$ cat config.mk
export PLATFORM = ihp-sg13g2
export DESIGN_NAME = instruc_loader_flat
export DESIGN_NICKNAME = d
export VERILOG_FILES = /design/src/rtl/instruc_loader_pkg.sv /design/src/rtl/instruc_loader_if.sv /design/src/rtl/instruc_loader_word_assembler.sv /design/src/rtl/instruc_loader.sv /design/src/flat_wrapper.sv
export SDC_FILE = /design/constraint.sdc
export NUM_CORES = 1
export LEC_CHECK = 0
export ABC_CLOCK_PERIOD_IN_PS = 1820
export BUFFER_PORTS_ARGS = -buffer_cell sg13g2_buf_4
export CORE_AREA = 25 25 173 176
export DETAILED_ROUTE_END_ITERATION = 10
export DIE_AREA = 0 0 198 201
export PLACE_DENSITY = 0.82
export SLEW_MARGIN = 20
export SYNTH_ARGS = -nofsm -noshare
export SYNTH_HDL_FRONTEND = slang
export SYNTH_SLANG_ARGS = --single-unit
export TNS_END_PERCENT = 100
$ cat constraint.sdc
create_clock -name i_clk -period 1.82 [get_ports i_clk]
set_input_delay 0.273 -clock i_clk [delete_from_list [all_inputs] [get_ports i_clk]]
set_output_delay 0.273 -clock i_clk [all_outputs]
set_load 0.05 [all_outputs]
$ cat src/rtl/instruc_loader_pkg.sv
// Shared constants and state encoding for the UART-to-instruction-memory loader.
package instruc_loader_pkg;

  localparam int LD_BITS_SIZE  = 32;
  localparam int LD_SIZE_TOTAL = 256;
  localparam int LD_BYTE_SIZE  = 8;

  localparam logic [31:0] HALT_WORD = 32'hFFFF_FFFF;

  typedef enum logic [1:0] {
    ST_IDLE  = 2'd0,
    ST_RECV  = 2'd1,
    ST_WRITE = 2'd2,
    ST_DONE  = 2'd3
  } loader_state_e;

endpackage

$ cat src/rtl/instruc_loader_if.sv
// Debug-unit side (start, RX bytes) and IF-memory side (write port, status) of the loader.
interface instruc_loader_if #(
  parameter int BITS_SIZE  = instruc_loader_pkg::LD_BITS_SIZE,
  parameter int SIZE_TOTAL = instruc_loader_pkg::LD_SIZE_TOTAL,
  parameter int BYTE_SIZE  = instruc_loader_pkg::LD_BYTE_SIZE
);
  localparam int CNT_W = $clog2(SIZE_TOTAL / 4) + 1;

  logic                 i_start;
  logic                 i_rx_valid;
  logic [BYTE_SIZE-1:0] i_rx_data;
  logic [BITS_SIZE-1:0] o_instruction_address;
  logic [BITS_SIZE-1:0] o_instruction;
  logic                 o_flag_write_intruc;
  logic                 o_busy;
  logic                 o_done;
  logic                 o_overflow_err;
  logic [CNT_W-1:0]     o_instr_count;

  modport master (
    output i_start, i_rx_valid, i_rx_data,
    input  o_instruction_address, o_instruction, o_flag_write_intruc,
           o_busy, o_done, o_overflow_err, o_instr_count
  );

  modport slave (
    input  i_start, i_rx_valid, i_rx_data,
    output o_instruction_address, o_instruction, o_flag_write_intruc,
           o_busy, o_done, o_overflow_err, o_instr_count
  );
endinterface

$ cat src/rtl/instruc_loader_word_assembler.sv
// Packs a big-endian byte stream into words; the completing byte is presented
// combinationally so the caller can latch the word on the same edge.
module instruc_loader_word_assembler #(
  parameter int BITS_SIZE = 32,
  parameter int BYTE_SIZE = 8
) (
  input  logic                 i_clk,
  input  logic                 i_reset,
  input  logic                 i_clear,
  input  logic                 i_valid,
  input  logic [BYTE_SIZE-1:0] i_byte,
  output logic                 o_word_valid,
  output logic [BITS_SIZE-1:0] o_word
);
  localparam int NBYTES = BITS_SIZE / BYTE_SIZE;
  localparam int IDX_W  = $clog2(NBYTES);
  localparam int SH_W   = BITS_SIZE - BYTE_SIZE;

  logic [SH_W-1:0]  r_shift;
  logic [IDX_W-1:0] r_idx;
  logic             w_last;

  assign w_last       = (r_idx == IDX_W'(NBYTES - 1));
  assign o_word_valid = i_valid && w_last;
  assign o_word       = {r_shift, i_byte};

  always_ff @(posedge i_clk or negedge i_reset) begin
    if (!i_reset) begin
      r_shift <= '0;
      r_idx   <= '0;
    end else if (i_clear) begin
      r_shift <= '0;
      r_idx   <= '0;
    end else if (i_valid) begin
      // Stale upper byte after a completed word is pushed out by the next three bytes.
      r_shift <= {r_shift[SH_W-BYTE_SIZE-1:0], i_byte};
      r_idx   <= w_last ? '0 : r_idx + IDX_W'(1);
    end
  end
endmodule

$ cat src/rtl/instruc_loader.sv
// Loads instructions from the debug UART into IF instruction memory, starting at word 0,
// until the HALT word is written or memory is full.
module instruc_loader
  import instruc_loader_pkg::*;
#(
  parameter int BITS_SIZE  = LD_BITS_SIZE,
  parameter int SIZE_TOTAL = LD_SIZE_TOTAL,
  parameter int BYTE_SIZE  = LD_BYTE_SIZE
) (
  input  logic             i_clk,
  input  logic             i_reset,
  instruc_loader_if.slave  bus
);
  localparam int CNT_W = $clog2(SIZE_TOTAL / 4) + 1;

  loader_state_e        r_state, w_next;
  logic [BITS_SIZE-1:0] r_addr;
  logic [BITS_SIZE-1:0] r_iaddr;
  logic [BITS_SIZE-1:0] r_instr;
  logic [CNT_W-1:0]     r_count;
  logic                 r_flag, r_busy, r_done, r_ovf;

  logic                 w_start, w_accept, w_word_valid;
  logic [BITS_SIZE-1:0] w_word, w_next_addr;
  logic                 w_halt, w_full;

  assign w_start     = bus.i_start && (r_state == ST_IDLE || r_state == ST_DONE);
  // WRITE keeps accepting so a byte arriving during the write cycle starts the next word.
  assign w_accept    = (r_state == ST_RECV) || (r_state == ST_WRITE);
  assign w_next_addr = r_addr + BITS_SIZE'(4);
  assign w_halt      = (r_instr == BITS_SIZE'(HALT_WORD));
  assign w_full      = (w_next_addr == BITS_SIZE'(SIZE_TOTAL));

  instruc_loader_word_assembler #(
    .BITS_SIZE (BITS_SIZE),
    .BYTE_SIZE (BYTE_SIZE)
  ) u_asm (
    .i_clk        (i_clk),
    .i_reset      (i_reset),
    .i_clear      (w_start),
    .i_valid      (bus.i_rx_valid && w_accept),
    .i_byte       (bus.i_rx_data),
    .o_word_valid (w_word_valid),
    .o_word       (w_word)
  );

  always_ff @(posedge i_clk or negedge i_reset) begin
    if (!i_reset) r_state <= ST_IDLE;
    else          r_state <= w_next;
  end

  always_comb begin
    w_next = r_state;
    case (r_state)
      ST_IDLE, ST_DONE: if (w_start) w_next = ST_RECV;
      ST_RECV:          if (w_word_valid) w_next = ST_WRITE;
      ST_WRITE:         w_next = (w_halt || w_full) ? ST_DONE : ST_RECV;
      default:          w_next = ST_IDLE;
    endcase
  end

  always_ff @(posedge i_clk or negedge i_reset) begin
    if (!i_reset) begin
      r_addr  <= '0;
      r_iaddr <= '0;
      r_instr <= '0;
      r_count <= '0;
      r_flag  <= 1'b0;
      r_busy  <= 1'b0;
      r_done  <= 1'b0;
      r_ovf   <= 1'b0;
    end else begin
      r_flag <= 1'b0;
      r_busy <= (w_next == ST_RECV) || (w_next == ST_WRITE);
      if (w_start) begin
        r_addr  <= '0;
        r_count <= '0;
        r_done  <= 1'b0;
        r_ovf   <= 1'b0;
      end
      if (r_state == ST_RECV && w_word_valid) begin
        r_instr <= w_word;
        r_iaddr <= r_addr;
        r_flag  <= 1'b1;
      end
      if (r_state == ST_WRITE) begin
        r_addr  <= w_next_addr;
        r_count <= r_count + CNT_W'(1);
        if (w_halt || w_full) r_done <= 1'b1;
        if (!w_halt && w_full) r_ovf <= 1'b1;
      end
    end
  end

  assign bus.o_instruction_address = r_iaddr;
  assign bus.o_instruction         = r_instr;
  assign bus.o_flag_write_intruc   = r_flag;
  assign bus.o_busy                = r_busy;
  assign bus.o_done                = r_done;
  assign bus.o_overflow_err        = r_ovf;
  assign bus.o_instr_count         = r_count;
endmodule
$ cat src/flat_wrapper.sv
// flat-port wrapper written by rule: the top's interface ports become plain ports
module instruc_loader_flat import instruc_loader_pkg::*;
#(
  parameter int BITS_SIZE  = LD_BITS_SIZE,
  parameter int SIZE_TOTAL = LD_SIZE_TOTAL,
  parameter int BYTE_SIZE  = LD_BYTE_SIZE
)
  (i_clk, i_reset, bus_i_start, bus_i_rx_valid, bus_i_rx_data, bus_o_instruction_address, bus_o_instruction, bus_o_flag_write_intruc, bus_o_busy, bus_o_done, bus_o_overflow_err, bus_o_instr_count);
  instruc_loader_if #(.BITS_SIZE(BITS_SIZE), .SIZE_TOTAL(SIZE_TOTAL), .BYTE_SIZE(BYTE_SIZE)) bus_i ();
  input  logic i_clk;
  input  logic i_reset;
  input wire logic [$bits(bus_i.i_start)-1:0] bus_i_start;
  input wire logic [$bits(bus_i.i_rx_valid)-1:0] bus_i_rx_valid;
  input wire logic [$bits(bus_i.i_rx_data)-1:0] bus_i_rx_data;
  output wire logic [$bits(bus_i.o_instruction_address)-1:0] bus_o_instruction_address;
  output wire logic [$bits(bus_i.o_instruction)-1:0] bus_o_instruction;
  output wire logic [$bits(bus_i.o_flag_write_intruc)-1:0] bus_o_flag_write_intruc;
  output wire logic [$bits(bus_i.o_busy)-1:0] bus_o_busy;
  output wire logic [$bits(bus_i.o_done)-1:0] bus_o_done;
  output wire logic [$bits(bus_i.o_overflow_err)-1:0] bus_o_overflow_err;
  output wire logic [$bits(bus_i.o_instr_count)-1:0] bus_o_instr_count;
  assign bus_i.i_start = bus_i_start;
  assign bus_i.i_rx_valid = bus_i_rx_valid;
  assign bus_i.i_rx_data = bus_i_rx_data;
  assign bus_o_instruction_address = bus_i.o_instruction_address;
  assign bus_o_instruction = bus_i.o_instruction;
  assign bus_o_flag_write_intruc = bus_i.o_flag_write_intruc;
  assign bus_o_busy = bus_i.o_busy;
  assign bus_o_done = bus_i.o_done;
  assign bus_o_overflow_err = bus_i.o_overflow_err;
  assign bus_o_instr_count = bus_i.o_instr_count;
  instruc_loader #(.BITS_SIZE(BITS_SIZE), .SIZE_TOTAL(SIZE_TOTAL), .BYTE_SIZE(BYTE_SIZE)) u_core (.i_clk(i_clk), .i_reset(i_reset), .bus(bus_i));
endmodule
==> results of run 1 <==
cell type report:
class                      instances  area (sq um)  share of cell area, %
clock buffer                      49          1504                  11.15
clock inverter                     3         16.33                 0.1211
inverter                          18         97.98                 0.7264
multi-input combinational        337          3698                  27.41
sequential                       131          6418                  47.58
tie                                2         14.52                 0.1076
timing repair buffer             155          1740                  12.90
worst max-delay path, stage by stage, from the launching register on:
cell and delay, ns:
dfrbpq_1 0.26, nand4_1 0.35, nor4_2 0.30, buf_1 0.21, nand3_1 0.13, xor2_1 0.13, o21ai_1 0.09
power by group through the flow:
stage / logic [mW] / clock network (mW) / registers [mW]
6_report: 3.20 / 3.66 / 6.06
4_1_cts: 3.23 / 3.68 / 6.06
3_3_place_gp: 3.13 / 0 / 6.03
2_1_floorplan: 1.27 / 0 / 6.75
3_5_place_dp: 3.19 / 0 / 6.08
5_1_grt: 3.42 / 3.85 / 6.16
metrics by stage:
step | worst slack, ns | utilization [%]
CTS | 0.2354 | 62.09
global route | 0.08390 | 62.09
floorplan | 0.5054 | -
detailed placement | 0.2802 | 55.09
global placement | 0.3270 | 55.09
finish | 0.2010 | 62.09
cells in the final DEF, fill, tap and decap left out, types with 2 or more instances in the layout:
| cell | count |
|---|---|
| o21ai_1 | 39 |
| buf_2 | 3 |
| xnor2_1 | 2 |
| nand3_1 | 29 |
| nand2_1 | 53 |
| nor4_2 | 2 |
| buf_8 | 33 |
| nor2_1 | 25 |
| buf_1 | 68 |
| nor3_1 | 2 |
| a21o_1 | 4 |
| nor4_1 | 11 |
| buf_16 | 16 |
| nand4_1 | 19 |
| xor2_1 | 5 |
| nor2b_1 | 4 |
| buf_4 | 84 |
| inv_1 | 21 |
| dfrbpq_1 | 131 |
| tielo | 2 |
| mux2_1 | 63 |
| a21oi_1 | 35 |
| and2_1 | 8 |
| nand2b_1 | 7 |
| a22oi_1 | 17 |
| and4_1 | 4 |
| and3_1 | 3 |
cells by family (layout without fill, tap and decap cells):
group           Yosys count  count (layout)
compound gates           95              95
xor+xnor                  7               7
buf+inv                  69             225
flops                   131             131
mux                      63              63
other cells               1               2
simple gates            172             172
worst max-delay path by stage:
stage / startpoint / end
final: u_core.r_addr[3] / u_core.r_addr[15]
after detailed placement: u_core.r_addr[3] / u_core.r_addr[15]
after floorplan: u_core.r_addr[3] / u_core.r_addr[31]
after global placement: u_core.r_addr[3] / u_core.r_addr[15]
after CTS: u_core.r_addr[3] / u_core.r_addr[15]
after global routing: u_core.r_addr[3] / u_core.r_addr[15]
registers in the layout (all words and copies together) (netlist names):
name / count
u_core.u_asm.r_idx: 2
u_core.bus.o_flag_write_intruc: 1
u_core.u_asm.r_shift: 24
u_core.bus.o_instruction_address: 30
u_core.bus.o_instr_count: 7
u_core.bus.o_overflow_err: 1
u_core.r_state: 2
u_core.bus.o_instruction: 32
u_core.r_addr: 30
u_core.bus.o_done: 1
u_core.bus.o_busy: 1
layer usage:
metal   vias up  global-route usage (%)  wire length [um]
Metal5        -                       0                 9
Metal4        2                  0.1927               746
Metal3      167                   11.10              9120
Metal2     2169                   19.81             11820
Metal1     2303                       -                 -
==> flow_summary_export.csv, run 1 <==
group,metric,value,unit
run_status,status,"finished with violations",
run_status,violations,"max-fanout violations",
power_and_ir_drop,p_sw_share,27.90,%
detailed_routing,vias,4641,
grt,grt-ovfl-total,0,
floorplanning,die-height,201,um
timing,tns,0,ns
setup_path,critPathRequiredTime,2.06,ns
synthesis,synth.avg_cell_area,19.87,sq um
timing,finClkSkew,0.03108,ns
setup_path,crit_type,"reg2reg",
synthesis,synth_comb_area_leader,"simple AND/OR/NAND/NOR gates",
final_layout,diodes,0,
setup_path,critical_path.max_fanout,8,
synthesis,synth_top_area_cell,"dfrbpq_1",
timing,rsz0062_at_grt,"no",
power_and_ir_drop,power,12.92,mW
cts,cts.sinks,131,
cts,numCtsBuffers,49,
setup_path,start_kind,"flip-flop",
synthesis,synth-simple-area-share,14.46,%
floorplanning,die-area,0.03980,sq mm
detailed_routing,wl_per_cell,31.21,um
power_and_ir_drop,ir_drop,8.075,mV
worst_hold_path,min-delay-start,"bus_i_rx_data[7]",
cts,tritoncts,"done",
detailed_routing,totalWireLength,21690,um
detailed_routing,first_pass_iters,5,
final_layout,final_area,0.01349,sq mm
timing,max_slew_margin,81.53,%
final_layout,num-fill-cells,1001,
timing,holdWs,0.1050,ns
synthesis,yosys_warnings,1,
timing,layout_min_cycle_time,1.619,ns
setup_path,reg2reg_to,"u_core.r_addr[15]",
synthesis,synth.distinct_cells,31,
power_and_ir_drop,seq_power_share,46.9,%
power_and_ir_drop,powerDensity,957.5,mW/mm^2
grt,grt_pass1_vias,4799,
place,place.port_buffers,84,
synthesis,ys_top_cells_by_area,"dfrbpq_1, mux2_1, nand2_1, o21ai_1, a21oi_1",
cts,cts_setup_buffers,0,
power_and_ir_drop,p_clk_share,28.4,%
grt,grt_pass1_wl,34180,um
synthesis,ys_seq_area_share,60.03,%
timing,final_hold_viol_count,0,
synthesis,ys_ff_latch,131,
cts,hold_buffers,0,
worst_hold_path,min_to,"u_core.u_asm.r_shift[7]",
final_layout,drive_above_1_share,20.00,%
floorplanning,io_pins,87,
worst_hold_path,hold_depth,3,
grt,grt.total_usage,7.510,%
synthesis,synth_top_area_share,60.03,%
place,placed_cells,643,
setup_path,worst-r2r-cell-count,6,
cts,clkTransAtPathRegs,0.03,ns
floorplanning,taps,0,
synthesis,synthXorXnorAreaFrac,0.9505,%
detailed_routing,ant_nets,0,
place,postPlaceCellArea,0.01197,sq mm
floorplanning,initial_core_util,49.21,%
cts,cts-resized-gates,0,
synthesis,synth-compound-area-share,8.481,%
setup_path,crit-reg2reg-launch,"u_core.r_addr[3]",
detailed_routing,avgViaCountPerCell,6.678,
timing,drv_slew,0,
grt,antenna_found_initial,0,
final_layout,area_delta_synth_final,26.17,%
detailed_routing,drc,0,
run,cap_violations,0,
power_and_ir_drop,power.leakage,635.9,nW
grt,grt_max_degree,17,
floorplanning,placement_rows,39,
synthesis,synth_ff_type,"dfrbpq_1",
synthesis,synth_common_cells,"dfrbpq_1, mux2_1, nand2_1",
timing,tightest_slew,0.4631,ns
synthesis,synth_mux_area_share,10.69,%
place,gp_congestion,0.5080,
final_layout,nets,706,
floorplanning,core,0.02172,sq mm
cts,cts_root_buf,"buf_8",
power_and_ir_drop,p_comb_share,24.7,%
final_layout,layout.cells.non_filler,695,
timing,drv_fanout,1,
floorplanning,die_w,198,um
synthesis,synth_area,0.01069,sq mm
cts,clock_path_buffers,3,
worst_hold_path,hp-class,"in2reg",
timing,period_share,88.96,%
synthesis,postSynthCellCount,538,
timing,setup_viol,0,
cts,clk_latency,0.38,ns
cts,htreeDepth,5,
timing,fmax,0.6177,GHz
synthesis,yosysMostFrequentCell,"dfrbpq_1",
setup_path,cp-end-kind,"flip-flop",
setup_path,r2r_slack,0.20,ns
power_and_ir_drop,internal_power,9.312,mW
place,post-dp-hpwl,15740,um
detailed_routing,drt_iter0_drc,206,
power_and_ir_drop,p_switching,3.603,mW
setup_path,crit_arrival,1.86,ns
(Power assumes the default switching activity.)
==> run 2, diff against run 1 <==
==> constraint.sdc (replaced) <==
create_clock -name i_clk -period 1.82 [get_ports i_clk]
set_input_delay 0.182 -clock i_clk [delete_from_list [all_inputs] [get_ports i_clk]]
set_output_delay 0.182 -clock i_clk [all_outputs]
set_load 0.05 [all_outputs]
==> run 2 against run 1 <==
  * The flow still finishes with violations (max-fanout violations)
  * Combinational power about the same
  * Sequential power hardly changed
  * Largest cell class unchanged
  * Non-clock buffer count grew 3
  * Highest routed layer unchanged
==> flow_summary_export.csv, run 2 (synthesized netlist as in run 1, its figures left out) <==
group,metric,value,unit
setup_path,worst-r2r-cell-count,4,
detailed_routing,totalWireLength,22270,um
timing,drv_fanout,1,
setup_path,cp-end-kind,"flip-flop",
timing,tns,0,ns
final_layout,final_common_cell,"dfrbpq_1",
worst_hold_path,hold_depth,3,
floorplanning,initial_core_util,49.21,%
timing,drv_slew,0,
place,placed_cells,638,
worst_hold_path,min_to,"u_core.r_state[0]",
worst_hold_path,hp-class,"in2reg",
final_layout,nets,709,
grt,grt_pass1_vias,4684,
setup_path,crit_arrival,1.89,ns
power_and_ir_drop,seq_power_share,46.9,%
final_layout,largest_reg_flops,32,
run_status,violations,"max-fanout violations",
final_layout,utilization,62.58,%
cts,cts-resized-gates,0,
power_and_ir_drop,power.leakage,631.5,nW
setup_path,start_kind,"flip-flop",
run,cap_violations,0,
cts,hold_buffers,6,
cts,clkTransAtPathRegs,0.02,ns
power_and_ir_drop,powerDensity,951.1,mW/mm^2
timing,setup_viol,0,
timing,tightest_slew,0.4877,ns
worst_hold_path,min-delay-start,"bus_i_start",
setup_path,critPathRequiredTime,2.02,ns
detailed_routing,first_pass_iters,5,
grt,grt_max_degree,17,
floorplanning,die-area,0.03980,sq mm
final_layout,drive_above_1_share,20.49,%
final_layout,diodes,0,
timing,period_share,92.93,%
power_and_ir_drop,internal_power,9.321,mW
setup_path,crit-reg2reg-launch,"u_core.r_addr[3]",
cts,numCtsBuffers,49,
setup_path,r2r_slack,0.13,ns
timing,final_hold_viol_count,0,
detailed_routing,avgViaCountPerCell,6.673,
cts,htreeDepth,5,
power_and_ir_drop,p_clk_share,28.3,%
power_and_ir_drop,p_comb_share,24.8,%
timing,fmax,0.5912,GHz
grt,grt.total_usage,7.537,%
timing,layout_min_cycle_time,1.691,ns
power_and_ir_drop,p_sw_share,27.91,%
run_status,status,"finished with violations",
detailed_routing,vias,4658,
timing,finClkSkew,0.01133,ns
cts,clock_path_buffers,3,
floorplanning,io_pins,87,
floorplanning,taps,0,
cts,cts_setup_buffers,0,
final_layout,area_delta_synth_final,27.17,%
setup_path,crit_type,"reg2reg",
cts,cts.sinks,131,
grt,antenna_found_initial,0,
setup_path,critical_path.max_fanout,8,
cts,tritoncts,"done",
cts,cts_root_buf,"buf_8",
floorplanning,die-height,201,um
cts,clk_latency,0.37,ns
final_layout,layout.cells.non_filler,698,
floorplanning,core,0.02172,sq mm
detailed_routing,wl_per_cell,31.90,um
detailed_routing,drc,0,
grt,grt-ovfl-total,0,
timing,max_slew_margin,80.55,%
place,post-dp-hpwl,15710,um
place,place.port_buffers,84,
place,gp_congestion,0.5056,
detailed_routing,ant_nets,0,
timing,rsz0062_at_grt,"no",
timing,holdWs,0.05768,ns
final_layout,num-fill-cells,981,
setup_path,reg2reg_to,"u_core.bus.o_overflow_err",
power_and_ir_drop,ir_drop,14.74,mV
floorplanning,placement_rows,39,
detailed_routing,drt_iter0_drc,248,
grt,grt_pass1_wl,33810,um
power_and_ir_drop,p_switching,3.609,mW
final_layout,final_cell_mix,"dfrbpq_1, buf_4, mux2_1",
floorplanning,die_w,198,um
-- run 2: changes by cell type in the layout (fill, tap and decap cells not counted), sizes merged --
cell,previous run,this run
buf,204,199
dlygate4sd3,0,8
-- run 2: critical path: stages, from the launching register on --
cell,delay [ns]
dfrbpq_1,0.26
nand4_1,0.36
nor2_1,0.33
nand4_1,0.37
o21ai_1,0.21
-- run 2: worst max-delay path by stage --
stage,from,cells past startpoint,endpoint
after CTS,u_core.r_addr[3],5,u_core.r_addr[31]
final,u_core.r_addr[3],4,u_core.bus.o_overflow_err
after detailed placement,u_core.r_addr[3],5,u_core.r_addr[31]
after global routing,u_core.r_addr[3],4,u_core.bus.o_overflow_err
after floorplan,u_core.r_addr[3],8,u_core.r_addr[31]
after global placement,u_core.r_addr[3],6,u_core.r_addr[15]
-- run 2: stage by stage --
| stage | setup WS [ns] | power [mW] | cell area (sq um) |
|---|---|---|---|
| 2_1_floorplan | 0.5054 | 8.023 | 10700 |
| 3_3_place_gp | 0.3279 | 9.164 | 11940 |
| 3_5_place_dp | 0.2368 | 9.265 | 11940 |
| 4_1_cts | 0.2285 | 12.96 | 13560 |
| 5_1_grt | 0.03370 | 13.42 | 13600 |
| 6_report | 0.1286 | 12.93 | 13600 |
-- run 2: power groups by stage --
| stage | logic [mW] | registers (mW) | clock network (mW) |
|---|---|---|---|
| after global routing | 3.43 | 6.17 | 3.82 |
| final | 3.21 | 6.06 | 3.66 |
| after detailed placement | 3.19 | 6.07 | 0 |
| after floorplan | 1.27 | 6.75 | 0 |
| after CTS | 3.23 | 6.06 | 3.67 |
| after global placement | 3.13 | 6.03 | 0 |
-- run 2: routing by layer --
metal | GRT usage, % | routed length (um)
Metal2 | 19.65 | 11860
Metal3 | 11.38 | 9513
Metal4 | 0.1133 | 894
Metal5 | 0 | 1
-- run 2: final cells by class --
| type | count | area (sq um) | share of cell area (%) |
|---|---|---|---|
| Sequential cell | 131 | 6418 | 47.20 |
| Multi-Input combinational cell | 337 | 3698 | 27.20 |
| Timing Repair Buffer | 158 | 1847 | 13.59 |
| Clock buffer | 49 | 1504 | 11.06 |
| Inverter | 18 | 97.98 | 0.7207 |
| Clock inverter | 3 | 16.33 | 0.1201 |
| Tie cell | 2 | 14.52 | 0.1068 |
